[src/rtl/moving_average_filter_pkg.sv]
// Shared defaults for the audio filter blocks: sample width, window size and channel count.
package moving_average_filter_pkg;

    localparam int FILTER_DEFAULT_WIDTH      = 24;
    localparam int FILTER_DEFAULT_LOG2_DEPTH = 3;
    localparam int FILTER_DEFAULT_CHANNELS   = 2;

endpackage

[src/rtl/moving_average_channel.sv]
// One channel of the boxcar filter: flop-based history, running sum and floor-shift averager.
module moving_average_channel
    import moving_average_filter_pkg::*;
#(
    parameter int WIDTH      = FILTER_DEFAULT_WIDTH,
    parameter int LOG2_DEPTH = FILTER_DEFAULT_LOG2_DEPTH
) (
    input  logic                    clk,
    input  logic                    rst,
    input  logic                    clr,
    input  logic                    in_valid,
    input  logic [LOG2_DEPTH-1:0]   wr_ptr,
    input  logic signed [WIDTH-1:0] sample,
    output logic signed [WIDTH-1:0] avg
);

    localparam int DEPTH = 1 << LOG2_DEPTH;
    localparam int SUM_W = WIDTH + LOG2_DEPTH;

    logic signed [WIDTH-1:0] hist_q [DEPTH];
    logic signed [WIDTH-1:0] hist_d [DEPTH];
    logic signed [SUM_W-1:0] sum_q, sum_d;
    logic signed [SUM_W-1:0] sum_next;
    logic signed [WIDTH-1:0] avg_q, avg_d;

    // Arithmetic shift floors toward -infinity; the quotient always fits WIDTH bits.
    function automatic logic signed [WIDTH-1:0] floor_avg(input logic signed [SUM_W-1:0] s);
        return WIDTH'(s >>> LOG2_DEPTH);
    endfunction

    always_comb begin
        hist_d   = hist_q;
        sum_d    = sum_q;
        avg_d    = avg_q;
        sum_next = sum_q + SUM_W'(sample) - SUM_W'(hist_q[wr_ptr]);
        if (rst || clr) begin
            hist_d = '{default: '0};
            sum_d  = '0;
            avg_d  = '0;
        end else if (in_valid) begin
            hist_d[wr_ptr] = sample;
            sum_d          = sum_next;
            avg_d          = floor_avg(sum_next);
        end
    end

    always_ff @(posedge clk) begin
        hist_q <= hist_d;
        sum_q  <= sum_d;
        avg_q  <= avg_d;
    end

    assign avg = avg_q;

endmodule

[src/rtl/moving_average_filter.sv]
// Multi-channel moving-average filter: shared write pointer, fill tracking and output strobe
// around CHANNELS independent per-channel averagers.
module moving_average_filter
    import moving_average_filter_pkg::*;
#(
    parameter int WIDTH      = FILTER_DEFAULT_WIDTH,
    parameter int LOG2_DEPTH = FILTER_DEFAULT_LOG2_DEPTH,
    parameter int CHANNELS   = FILTER_DEFAULT_CHANNELS
) (
    input  logic                        CLK,
    input  logic                        RESET,
    input  logic                        CLEAR,
    input  logic                        IN_VALID,
    input  logic [CHANNELS*WIDTH-1:0]   IN_DATA,
    output logic                        OUT_VALID,
    output logic [CHANNELS*WIDTH-1:0]   OUT_DATA,
    output logic                        PRIMED
);

    localparam int DEPTH = 1 << LOG2_DEPTH;
    localparam int CNT_W = LOG2_DEPTH + 1;

    logic                  accept;
    logic [LOG2_DEPTH-1:0] wr_ptr_q, wr_ptr_d;
    logic [CNT_W-1:0]      fill_q, fill_d;
    logic                  primed_q, primed_d;
    logic                  out_valid_q, out_valid_d;

    assign accept = IN_VALID && !RESET && !CLEAR;

    always_comb begin
        wr_ptr_d    = wr_ptr_q;
        fill_d      = fill_q;
        primed_d    = primed_q;
        out_valid_d = 1'b0;
        if (RESET || CLEAR) begin
            wr_ptr_d = '0;
            fill_d   = '0;
            primed_d = 1'b0;
        end else if (accept) begin
            out_valid_d = 1'b1;
            wr_ptr_d    = wr_ptr_q + 1'b1;
            if (fill_q != CNT_W'(DEPTH)) begin
                fill_d = fill_q + 1'b1;
            end
            // Rises alongside the output strobe of the DEPTH-th accepted sample.
            if (fill_q == CNT_W'(DEPTH - 1)) begin
                primed_d = 1'b1;
            end
        end
    end

    always_ff @(posedge CLK) begin
        if (RESET) begin
            wr_ptr_q    <= '0;
            fill_q      <= '0;
            primed_q    <= 1'b0;
            out_valid_q <= 1'b0;
        end else begin
            wr_ptr_q    <= wr_ptr_d;
            fill_q      <= fill_d;
            primed_q    <= primed_d;
            out_valid_q <= out_valid_d;
        end
    end

    assign OUT_VALID = out_valid_q;
    assign PRIMED    = primed_q;

    for (genvar k = 0; k < CHANNELS; k++) begin : g_chan
        moving_average_channel #(
            .WIDTH      (WIDTH),
            .LOG2_DEPTH (LOG2_DEPTH)
        ) u_chan (
            .clk      (CLK),
            .rst      (RESET),
            .clr      (CLEAR),
            .in_valid (IN_VALID),
            .wr_ptr   (wr_ptr_q),
            .sample   (IN_DATA[k*WIDTH +: WIDTH]),
            .avg      (OUT_DATA[k*WIDTH +: WIDTH])
        );
    end

endmodule

[config.mk]
export PLATFORM = ihp-sg13g2
export DESIGN_NAME = moving_average_filter
export DESIGN_NICKNAME = d
export VERILOG_FILES = /design/src/rtl/moving_average_filter_pkg.sv /design/src/rtl/moving_average_channel.sv /design/src/rtl/moving_average_filter.sv
export SDC_FILE = /design/constraint.sdc
export NUM_CORES = 1
export LEC_CHECK = 0
export ABC_AREA = 1
export ABC_CLOCK_PERIOD_IN_PS = 3030
export BUFFER_PORTS_ARGS = -buffer_cell sg13g2_buf_1
export CAP_MARGIN = 5
export CORE_UTILIZATION = 56
export DETAILED_ROUTE_END_ITERATION = 8
export HOLD_SLACK_MARGIN = 0.06
export PLACE_DENSITY_LB_ADDON = 0.2
export SLEW_MARGIN = 10
export SYNTH_ARGS = -nofsm -noshare
export SYNTH_HDL_FRONTEND = slang
export SYNTH_SLANG_ARGS = --single-unit
[constraint.sdc]
create_clock -name CLK -period 3.03 [get_ports CLK]
set_clock_uncertainty 0.1 [all_clocks]
set_input_delay 0.909 -clock CLK [delete_from_list [all_inputs] [get_ports CLK]]
set_output_delay 0.909 -clock CLK [all_outputs]
set_load 0.01 [all_outputs]
* After elaboration in Yosys (flattened, before gate mapping)
Cells that the tools add are included.
** Word-level totals
- Word-level logic and storage cells :: 55
- Register bits :: 495
- Output and inout port bits :: 50
- Input port bits :: 52
** Cells by class
- Equal/unequal tests :: 2
- Add/subtract/negate cells :: 6
- Reductions and logical operators :: 9
- Order comparisons :: 2
- Bitwise gates (word level) :: 1
- Multiplexer cells :: 11
** Operators by type and width (count)
- bitwise mux 192 bit :: 2
- binary-select mux 24 bit (select 3 bit) :: 2
- two-way mux 24 bit :: 5
- demux 24 bit (select 3 bit) :: 1
- adder 27 x 24 -> 27 bit :: 2
- subtractor 27 x 24 -> 27 bit :: 2
- adder 4 x 1 -> 4 bit, second input constant :: 1
- == test 4 x 3 -> 1 bit, second input constant :: 1
- >= comparator 4 bit, second input constant :: 1
- less-than comparator 4 x 1 -> 1 bit, second input constant :: 1
- inequality test 4 bit, second input constant :: 1
- inverter 3 -> 4 bit :: 1
- AND reduction 2 bit :: 2
- adder 3 x 1 -> 3 bit, second input constant :: 1
- logical AND 1 bit :: 3
- zero test 1 bit :: 2
- OR reduction 2 bit :: 1
- logical OR 1 bit :: 1
- two-way mux 1 bit :: 1

* Depth between registers and ports, before layout
Gate-level depths: netlist of the first run.
- Depth after elaboration :: 6
- Gate-level depth with buffers :: 42
- Depth with buffers taken out :: 40

* Hierarchy
A second synthesis of the first run with hierarchy kept.
** Unflattened totals
- Cells, all modules :: 3203
- Area, all modules :: 45560.3 um^2
** By module, submodules not included
- moving_average_channel (g_chan[0].u_chan) :: cells an instance 1592, seq. area each 10728.5 um^2, area each 22607.3 um^2, times used 1
- moving_average_channel (g_chan[1].u_chan) :: cells an instance 1561, seq. area each 10728.5 um^2, area each 22171.0 um^2, times used 1
- moving_average_filter :: cells an instance 50, seq. area each 440.9 um^2, area each 782.0 um^2, times used 1

* Least setup slack after synthesis of the first run
Ideal clock, no wire load.
- Kind :: input -> register
- From :: in IN_DATA[2]
- To :: reg g_chan[0].u_chan.avg_q[23]
- Path buffers :: 1
- Cell stages on the path :: 30
- Path slack :: -0.182 ns
- Library setup time :: 0.120 ns
- Required time :: 2.810 ns
- Arrival time :: 2.992 ns
- Cell sequence :: buf_1 -> inv_1 -> nand4_1 -> nand2_1 -> nand2_2 -> nand3_1 -> nand2_2 -> o21ai_1 -> nand2_2 -> nand3_1 -> nand3_1 -> nand2_2 -> nand2_1 -> nand2_2 -> nand2_2 -> nand2_2 -> nand3_1 -> nand2_2 -> nand2_1 -> nand2_2 -> nand2_2 -> nand2_1 -> nand2_2 -> o21ai_1 -> nand3_1 -> nand2_2 -> nand3_1 -> a21oi_1 -> nor2_2 -> nor2_1
** On the way
- Cells in the longest elaborated chain, start to end :: 2
** RTL lines
- start: declaration :: RTL line moving_average_filter.sv:14 : input logic [CHANNELS*WIDTH-1:0] IN_DATA,
- adder 27 x 24 -> 27 bit :: RTL line moving_average_channel.sv:35 : sum_next = sum_q + SUM_W'(sample) - SUM_W'(hist_q[wr_ptr]);
- subtractor 27 x 24 -> 27 bit :: RTL line moving_average_channel.sv:35
- end signal: assignment :: RTL line moving_average_channel.sv:50 : avg_q <= avg_d;
- end: declaration :: RTL line moving_average_channel.sv:24 : logic signed [WIDTH-1:0] avg_q, avg_d;
Every way passes these cells.
A chain may end at the register's enable or synchronous reset.

* Final worst setup path of the first run
- From :: reg wr_ptr_q[0]
- To :: reg g_chan[1].u_chan.sum_q[1]
** On the way
- Cells in the longest elaborated chain, start to end :: 5
** RTL lines
- start: declaration :: RTL line moving_average_filter.sv:24 : logic [LOG2_DEPTH-1:0] wr_ptr_q, wr_ptr_d;
- start signal: assignment :: RTL line moving_average_filter.sv:60 : wr_ptr_q <= wr_ptr_d;
- inverter 3 -> 4 bit (not written as such) :: RTL line moving_average_channel.sv:35
- binary-select mux 24 bit (select 3 bit) :: RTL line moving_average_channel.sv:35
- two-way mux 24 bit (not written as such) (2 in a row) :: RTL line moving_average_channel.sv:35
- subtractor 27 x 24 -> 27 bit :: RTL line moving_average_channel.sv:35
- end signal: assignment :: RTL line moving_average_channel.sv:49 : sum_q <= sum_d;
- end: declaration :: RTL line moving_average_channel.sv:22 : logic signed [SUM_W-1:0] sum_q, sum_d;
Every way passes these cells. The select of a mux whose other input is x is not followed.

==> impl_metrics.toml, run 1 <==
[run_status]
outcome = "finished with violations"
failed_checks = "negative setup slack"

[die]
die_width_um = 321
fp.coreArea_sq_um = 81000
dieArea_sq_um = 103000
fp.dieH_um = 321
std_cell_rows = 75
initial_core_util_pct = 56.7
well_tap_count = 0
io_pins = 102

[synthesis]
ys.flop_type = "dfrbpq_1"
ys_warn_count = 1
avgSynthCellArea_sq_um = 14.4
ys_ff_latch = 447
yosysSeqAreaShare_pct = 47.7
synth.distinct_cells = 36
syn-cell-area_sq_um = 45900
syn_inst = 3188
yosys.area.top_type = "dfrbpq_1"
synth.top_cell.area_share_pct = 47.7
synth_area_leaders = "dfrbpq_1, a21oi_1, o21ai_1"

[clock_network]
clk_pin_slew_ns = 0.03
cts_tree = "built"
clock_sinks = 447
worstSkewPairLatency_ns = 0.29
htree_levels = 3
cts_buffer_depth = 3
cts_made_buffers = 65
clockRootBuffer = "buf_16"

[detailed_routing]
drt-pass1-iter-count = 5
wire_per_inst_um = 23.9
viasPerCell = 5.75
vias = 24200
drc = 0
drt_wl_total_mm = 100
postRouteAntennaNets = 0
drtIter0Drc = 1412

[power_and_ir_drop]
p_per_area_nw_per_um2 = 268
ir_drop_v = 0.00852
power.leakage_uw = 1.88

[worst_setup_path]
path_max_fanout = 6
r2r_end = "g_chan[1].u_chan.sum_q[1]$_SDFFE_PP0P_"
cp_common_cell = "buf_1"
path_class = "reg2reg"
cp_slowest_cell = "dfrbpq_2"
max_stage_delay_ns = 0.20
cp_data_required_time_ns = 3.09
worst_setup_path_end_kind = "register"
startpoint_type = "register"
cp.arrival_ns = 3.65
endpoint = "g_chan[1].u_chan.sum_q[1]$_SDFFE_PP0P_"
reg2reg_from = "wr_ptr_q[0]$_SDFFE_PP0P_"
reg2reg_depth = 43
reg2reg_slack_ns = -0.56
startpoint = "wr_ptr_q[0]$_SDFFE_PP0P_"

[global_route]
metal3_usage_pct = 19.0
antenna_found_initial = 0
overflow = 0
metal4_usage_pct = 0.342
grt_pass1_vias = 23500
grt_usage_pct = 12.5
grt_max_degree = 9
busiest_layer = "Metal2"
metal2_usage_pct = 31.8
grt_pass1_wl_mm = 157

[sta]
fmax_mhz = 279
slew_violations = 0
period_share_pct = 118
rsz0062_at_grt = "yes"
hold_viol = 0
fin_crit_ns = 3.59
slew_headroom_pct = 85.6
drv_fanout = 0
setup_viol = 22
worst_pin_slew_ns = 0.362
layout_setup_ws_ns = -0.555

[placed_design]
gp_congestion = 0.479
hpwl_mm = 74.6
io_buffers = 101
placed_cells = 3989
dpl_cell_area_sq_um = 51500
post-place-ws_ns = -0.419

[min_path]
hold_class = "reg2reg"

[layout]
final_cells = 4202
layout_commonest_cell = "buf_1"
nNetsFinal = 4255
diodes = 0
post-route-util_pct = 69.1
final_cell_mix = "buf_1, a21oi_1, o21ai_1"
drive_above_1_share_pct = 7.54
synthToLayoutAreaGrowth_pct = 22.0
design_area_sq_um = 56000

[job]
cap_violations = 0
cells in the mapped netlist, types with 6 or more instances:
cell      count
nand2b_1     60
nor2_1      114
o21ai_1     527
a21o_1        6
nor2_2       10
xor2_1       32
nand3_1      53
nand2b_2      8
nor2b_1      39
nand2_1     237
nand2_2      65
inv_1       462
and3_1        6
a21oi_1     560
dfrbpq_1    447
buf_16       10
buf_4         9
nand4_1      20
a221oi_1     12
buf_8        16
a22oi_1     107
xnor2_1      83
buf_1       265
layer usage:
layer / routed length [um] / part of all wire (%)
Metal5: 13 / 0.013
Metal4: 4890 / 4.9
Metal3: 42800 / 43
Metal2: 52700 / 53
flip-flops by register name (all words and copies together), names as in the netlist:
register / cells
g_chan.u_chan.avg: 24
PRIMED: 1
wr_ptr_q: 3
g_chan.u_chan.hist_q: 384
fill_q: 4
OUT_VALID: 1
g_chan.u_chan.sum_q: 30
power by group:
part | total, uW | switching (uW) | internal, uW
Sequential | 8190 | 56.2 | 8130
Clock | 4850 | 1730 | 3120
Combinational | 1940 | 1130 | 809
worst max-delay path: cells and delay by family (launching register included):
kind	cells	cell delay [ns]
AND/OR/NAND/NOR	11	0.81
flip-flops	1	0.20
buffers and inverters	30	2.17
AO/OA/AOI/OAI	1	0.07
XOR/XNOR	1	0.09
cells by family (layout without fill, tap and decap cells):
kind of cell / Yosys count / in the layout / synth area share (%)
buffers and inverters: 777 / 1345 / 12.2
AND/OR/NAND/NOR: 632 / 632 / 11.7
flip-flops: 447 / 447 / 47.7
AO/OA/AOI/OAI: 1215 / 1215 / 24.7
multiplexers: 1 / 1 / 0.0396
XOR/XNOR: 115 / 115 / 3.64
other: 1 / 447 / 0.0158
per-stage QoR:
stage	total power, uW	setup TNS [ns]	hold WS, ns
CTS	14900	-0.302	0.185
detailed placement	9910	-5.06	0.178
global placement	9850	-3.28	0.173
finish	15000	-4.91	0.185
floorplan	9450	-0.214	0.164
global route	15400	-9.93	0.195
cell type report:
type | count | area (sq um)
clock buffers | 65 | 2950
repair buffers | 807 | 6580
inverters | 472 | 2700
fillers | 3955 | 25000
multi-input cells | 1963 | 18600
clock inverters | 1 | 5.44
flip-flops and latches | 447 | 21900
tie cells | 447 | 3240
repair_timing:
action,in CTS,in global routing
hold buffers,0,0
pin swaps,36,33
gates resized for setup,45,45
setup buffers,136,55
setup endpoints to repair,13,26
worst min path at each step:
| stage | from | endpoint | slack (ns) | cells after the start |
|---|---|---|---|---|
| after detailed placement | fill_q[2]$_SDFFE_PP0P_ | fill_q[2]$_SDFFE_PP0P_ | 0.18 | 2 |
| after CTS | fill_q[2]$_SDFFE_PP0P_ | fill_q[2]$_SDFFE_PP0P_ | 0.18 | 2 |
| final | g_chan[0].u_chan.hist_q[101]$_SDFFE_PP0P_ | g_chan[0].u_chan.hist_q[101]$_SDFFE_PP0P_ | 0.19 | 2 |
| after floorplan | fill_q[2]$_SDFFE_PP0P_ | fill_q[2]$_SDFFE_PP0P_ | 0.16 | 2 |
| after global routing | g_chan[0].u_chan.hist_q[60]$_SDFFE_PP0P_ | g_chan[0].u_chan.hist_q[60]$_SDFFE_PP0P_ | 0.20 | 2 |
| after global placement | fill_q[2]$_SDFFE_PP0P_ | fill_q[2]$_SDFFE_PP0P_ | 0.17 | 2 |
(Power assumes the default switching activity.)
==> inputs of run 2 (changes only) <==
Settings changed: CORE_UTILIZATION 56 to 50, REMOVE_ABC_BUFFERS from default to 1.
==> run 2 against run 1 <==
The run still ends with negative setup slack unresolved. Utilization shrank 6.5 points. Non-clock buffer count increased by 67. Combinational power barely moved. Maximum frequency is 4.5% higher. Critical endpoint is now g_chan[0].u_chan.avg[23]$_SDFFE_PP0P_. Count of clock-buffer cells in the layout stayed put. Die area increased by 11%.
==> impl_metrics.toml, run 2 (synthesized netlist as in run 1, its figures left out) <==
[run_status]
outcome = "finished with violations"
failed_checks = "negative setup slack"

[layout]
largest_register = "g_chan.u_chan.hist_q"
seqCellArea_sq_um = 21900
num-fill-cells = 4746
multi_input_comb_area_sq_um = 18500
final_cells = 4269
layout_commonest_cell = "buf_1"
drive_above_1_share_pct = 7.78
post-route-util_pct = 62.6
largest_reg_flops = 384
diodes = 0
final_cell_mix = "buf_1, a21oi_1, o21ai_1"
nNetsFinal = 4322
synthToLayoutAreaGrowth_pct = 23.2

[worst_setup_path]
worst_setup_path_end_kind = "register"
startpoint_type = "register"
reg2reg_from = "wr_ptr_q[0]$_SDFFE_PP0P_"
cp.arrival_ns = 3.50
cp_common_cell = "nand2_2"
cp_slowest_cell = "dfrbpq_2"
max_stage_delay_ns = 0.23
reg2reg_slack_ns = -0.40
r2r_end = "g_chan[0].u_chan.avg[23]$_SDFFE_PP0P_"
reg2reg_depth = 40
cp_data_required_time_ns = 3.10
path_class = "reg2reg"
path_max_fanout = 7

[clock_network]
clockRootBuffer = "buf_16"
cts_made_buffers = 65
cts-hold-fix-buffers = 0
clk_pin_slew_ns = 0.03
clock_sinks = 447
cts_tree = "built"
cts_buffer_depth = 3
htree_levels = 3
worstSkewPairLatency_ns = 0.29

[detailed_routing]
vias = 24300
drt_wl_total_mm = 105
drtIter0Drc = 1439
postRouteAntennaNets = 0
wire_per_inst_um = 24.7
drt-pass1-iter-count = 5
drc = 0
viasPerCell = 5.69

[sta]
slew_violations = 0
fin_crit_ns = 3.43
drv_fanout = 0
fmax_mhz = 292
period_share_pct = 113
slew_headroom_pct = 79.5
whs_ns = 0.185
layout_setup_ws_ns = -0.399
worst_pin_slew_ns = 0.514
setup_viol = 24
rsz0062_at_grt = "yes"
hold_viol = 0

[die]
io_pins = 102
fp.dieH_um = 338
initial_core_util_pct = 50.8
fp.coreArea_sq_um = 90300
std_cell_rows = 79
die_width_um = 338
dieArea_sq_um = 114000
well_tap_count = 0

[min_path]
holdCritStartpoint = "g_chan[1].u_chan.hist_q[170]$_SDFFE_PP0P_"
hold_end = "g_chan[1].u_chan.hist_q[170]$_SDFFE_PP0P_"
worstHoldPathCells = 2
hold_class = "reg2reg"

[power_and_ir_drop]
p_total_uw = 15000
power.leakage_uw = 2.41
p_per_area_nw_per_um2 = 266
ir_drop_v = 0.00595

[global_route]
grt_max_degree = 9
overflow = 0
grt_usage_pct = 11.9
antenna_found_initial = 0
grt_pass1_wl_mm = 162
grt_pass1_vias = 23800

[placed_design]
hpwl_mm = 79.5
io_buffers = 101
placed_cells = 4053
post-place-ws_ns = -0.498
gp_congestion = 0.474

[job]
cap_violations = 0
run 2: cell types whose count changed in the layout (fill, tap and decap cells not counted), sizes merged:
| cell | delta |
|---|---|
| buf | +67 |
run 2: critical path: cells and delay by family (launching register included):
family                    cells  cell delay (ns)
xor gates and xnor gates      1             0.14
and+or+nand+nor              27             1.77
DFF                           1             0.23
buffers and inverters         8             0.69
AOI/OAI and AO/OA             4             0.35
run 2: layout make-up:
| class | count | area share (%) |
|---|---|---|
| flip-flops and latches | 447 | 38.7 |
| clock inverters | 1 | 0.00963 |
| inverters | 472 | 4.75 |
| multi-input cells | 1963 | 32.8 |
| tie cells | 447 | 5.74 |
| repair buffers | 874 | 12.8 |
| clock buffers | 65 | 5.22 |
run 2: worst max-delay path by stage:
| stage | from | end | depth (start not counted) |
|---|---|---|---|
| after global placement | IN_DATA[1] | g_chan[0].u_chan.avg[23]$_SDFFE_PP0P_ | 30 |
| after detailed placement | IN_DATA[2] | g_chan[0].u_chan.avg[23]$_SDFFE_PP0P_ | 30 |
| after floorplan | RESET | g_chan[0].u_chan.avg[10]$_SDFFE_PP0P_ | 5 |
| after global routing | wr_ptr_q[0]$_SDFFE_PP0P_ | g_chan[0].u_chan.avg[23]$_SDFFE_PP0P_ | 40 |
| after CTS | wr_ptr_q[1]$_SDFFE_PP0P_ | g_chan[1].u_chan.sum_q[23]$_SDFFE_PP0P_ | 36 |
| final | wr_ptr_q[0]$_SDFFE_PP0P_ | g_chan[0].u_chan.avg[23]$_SDFFE_PP0P_ | 40 |
run 2: metrics by stage:
| stage | instance area, sq um | setup TNS [ns] |
|---|---|---|
| final | 56500 | -5.21 |
| after detailed placement | 51900 | -7.74 |
| after global routing | 56500 | -12.81 |
| after CTS | 56200 | -1.42 |
| after global placement | 51900 | -5.87 |
| after floorplan | 46200 | -3173.96 |
run 2: metal layers:
layer	wire, um	track usage, %	up-vias
Metal5	25	0	-
Metal4	4570	0.522	5
Metal3	46300	19.0	657
Metal2	54400	28.8	11100
Metal1	-	-	12500
run 2: what timing repair did:
action,4_1_cts,5_1_grt
cloned,0,0
pin swaps,30,28
setup endpoints to repair,20,77
resized for setup,46,61
setup buffers,149,36
run 2: power by group:
group          internal, uW  switching, uW  total (uW)
combinational           827           1140        1970
clock                  3120           1750        4870
sequential             8130           65.6        8200
==> inputs of run 3 (changes only) <==
Settings changed: GPL_TIMING_DRIVEN from default to 0, PLACE_DENSITY from default to 0.71, PLACE_DENSITY_LB_ADDON 0.2 to default.
==> run 3 against run 2 <==
The flow still finishes with violations (negative setup slack). Non-clock buffer count decreased by 214. Die area unchanged. Combinational power decreased by 2%. Hold slack about the same. Clock power about the same. Critical path depth increased by 3. Global-route usage increased by 1.4 points. Critical endpoint is now g_chan[1].u_chan.sum_q[23]$_SDFFE_PP0P_. Power decreased by 0.13%.
==> impl_metrics.toml, run 3 (synthesized netlist as in run 1, its figures left out) <==
[global_route]
grt_max_degree = 9
grt_pass1_vias = 24100
antenna_found_initial = 0
grt_pass1_wl_mm = 176
grt_usage_pct = 13.3
overflow = 0

[placed_design]
gp_congestion = 0.468
placed_cells = 3787
io_buffers = 101
hpwl_mm = 82.4

[worst_setup_path]
critPathTopFamily = "simple AND/OR/NAND/NOR gates"
path_max_fanout = 4
cp_data_required_time_ns = 3.10
cp.arrival_ns = 3.82
max_stage_delay_ns = 0.20
path_class = "reg2reg"
path_buf_inv = 15
worst_setup_path_end_kind = "register"
cp_common_cell = "nand2_2"
cp_slowest_cell = "dfrbpq_2"
reg2reg_slack_ns = -0.73
startpoint_type = "register"

[layout]
nNetsFinal = 4108
final_cell_mix = "buf_1, a21oi_1, o21ai_1"
multi_input_comb_area_sq_um = 18600
synthToLayoutAreaGrowth_pct = 20.3
drive_above_1_share_pct = 7.87
seqCellArea_sq_um = 21900
layout_commonest_cell = "buf_1"
final_cells = 4055
num-fill-cells = 4757
largest_register = "g_chan.u_chan.hist_q"
largest_reg_flops = 384
diodes = 0

[clock_network]
clockRootBuffer = "buf_16"
htree_levels = 3
cts_buffer_depth = 3
clock_sinks = 447
cts_tree = "built"
clk_pin_slew_ns = 0.03
worstSkewPairLatency_ns = 0.30
cts_made_buffers = 65

[sta]
period_share_pct = 124
hold_viol = 0
slew_violations = 0
fin_crit_ns = 3.76
fmax_mhz = 266
rsz0062_at_grt = "yes"
slew_headroom_pct = 85.5
layout_setup_ws_ns = -0.725
drv_fanout = 0
worst_pin_slew_ns = 0.365
setup_viol = 28

[detailed_routing]
drt-pass1-iter-count = 5
drtIter0Drc = 1966
vias = 24300
wl_metal3_mm = 50.0
dr_wl_metal4_mm = 9.26
viasPerCell = 5.99
wire_per_inst_um = 28.4
postRouteAntennaNets = 0
drt_wl_total_mm = 115
drc = 0
metal2_length_mm = 55.7

[die]
io_pins = 102
dieArea_sq_um = 114000
std_cell_rows = 79
well_tap_count = 0
fp.dieH_um = 338
die_width_um = 338
initial_core_util_pct = 50.8
fp.coreArea_sq_um = 90300

[job]
cap_violations = 0

[power_and_ir_drop]
p_per_area_nw_per_um2 = 272
ir_drop_v = 0.00556
p_total_uw = 15000
power.leakage_uw = 2.50

[min_path]
hold_class = "reg2reg"

[run_status]
failed_checks = "negative setup slack"
outcome = "finished with violations"
## run 3: worst paths after layout
check,startpoint,end,cells after the start
max,wr_ptr_q[0]$_SDFFE_PP0P_,g_chan[1].u_chan.sum_q[23]$_SDFFE_PP0P_,43
min reg2reg,g_chan[0].u_chan.hist_q[182]$_SDFFE_PP0P_,g_chan[0].u_chan.hist_q[182]$_SDFFE_PP0P_,2
min,g_chan[0].u_chan.hist_q[182]$_SDFFE_PP0P_,g_chan[0].u_chan.hist_q[182]$_SDFFE_PP0P_,2
max reg2reg,wr_ptr_q[0]$_SDFFE_PP0P_,g_chan[1].u_chan.sum_q[23]$_SDFFE_PP0P_,43
## run 3: worst min-delay path, delay by kind of cell (launching register included)
| family | cells | cell delay [ns] |
|---|---|---|
| buffers and inverters | 1 | 0.03 |
| DFF | 1 | 0.17 |
| AOI/OAI and AO/OA | 1 | 0.05 |
## run 3: metal layers
metal,part of all wire [%],vias to the layer above,track usage [%]
Metal5,0.052,-,0
Metal4,8.1,9,1.54
Metal3,43,1092,20.7
Metal2,48,11100,32.0
Metal1,-,12100,-
## run 3: metrics by stage
stage	hold slack, ns	area (sq um)	util, %	worst slack [ns]	setup TNS (ns)
final	0.186	55200	61.1	-0.725	-10.90
after global routing	0.196	55200	61.1	-0.899	-18.35
after CTS	0.186	55800	61.8	-0.456	-11.54
after detailed placement	0.178	49500	54.8	-2.38	-163.44
after global placement	0.177	46900	52.0	-15.51	-5781.79
after floorplan	0.164	46200	-	-7.91	-3173.96
## run 3: timing repair
action                                  in CTS  in global routing
pin swaps                                   31                 49
setup buffers                              451                 61
gates resized for setup                    153                 83
hold buffers                                 0                  0
endpoints found under the setup margin     156                 58
## run 3: cell type report
class | instances | area share, %
Clock buffer | 65 | 5.34
Clock inverter | 1 | 0.00987
Inverter | 472 | 4.86
Multi-Input combinational cell | 1963 | 33.7
Sequential cell | 447 | 39.7
Tie cell | 447 | 5.88
Timing Repair Buffer | 660 | 10.5
## run 3: report_power, final
part           switching, uW  internal, uW
registers               56.0          8130
logic                   1150           779
clock network           1780          3120
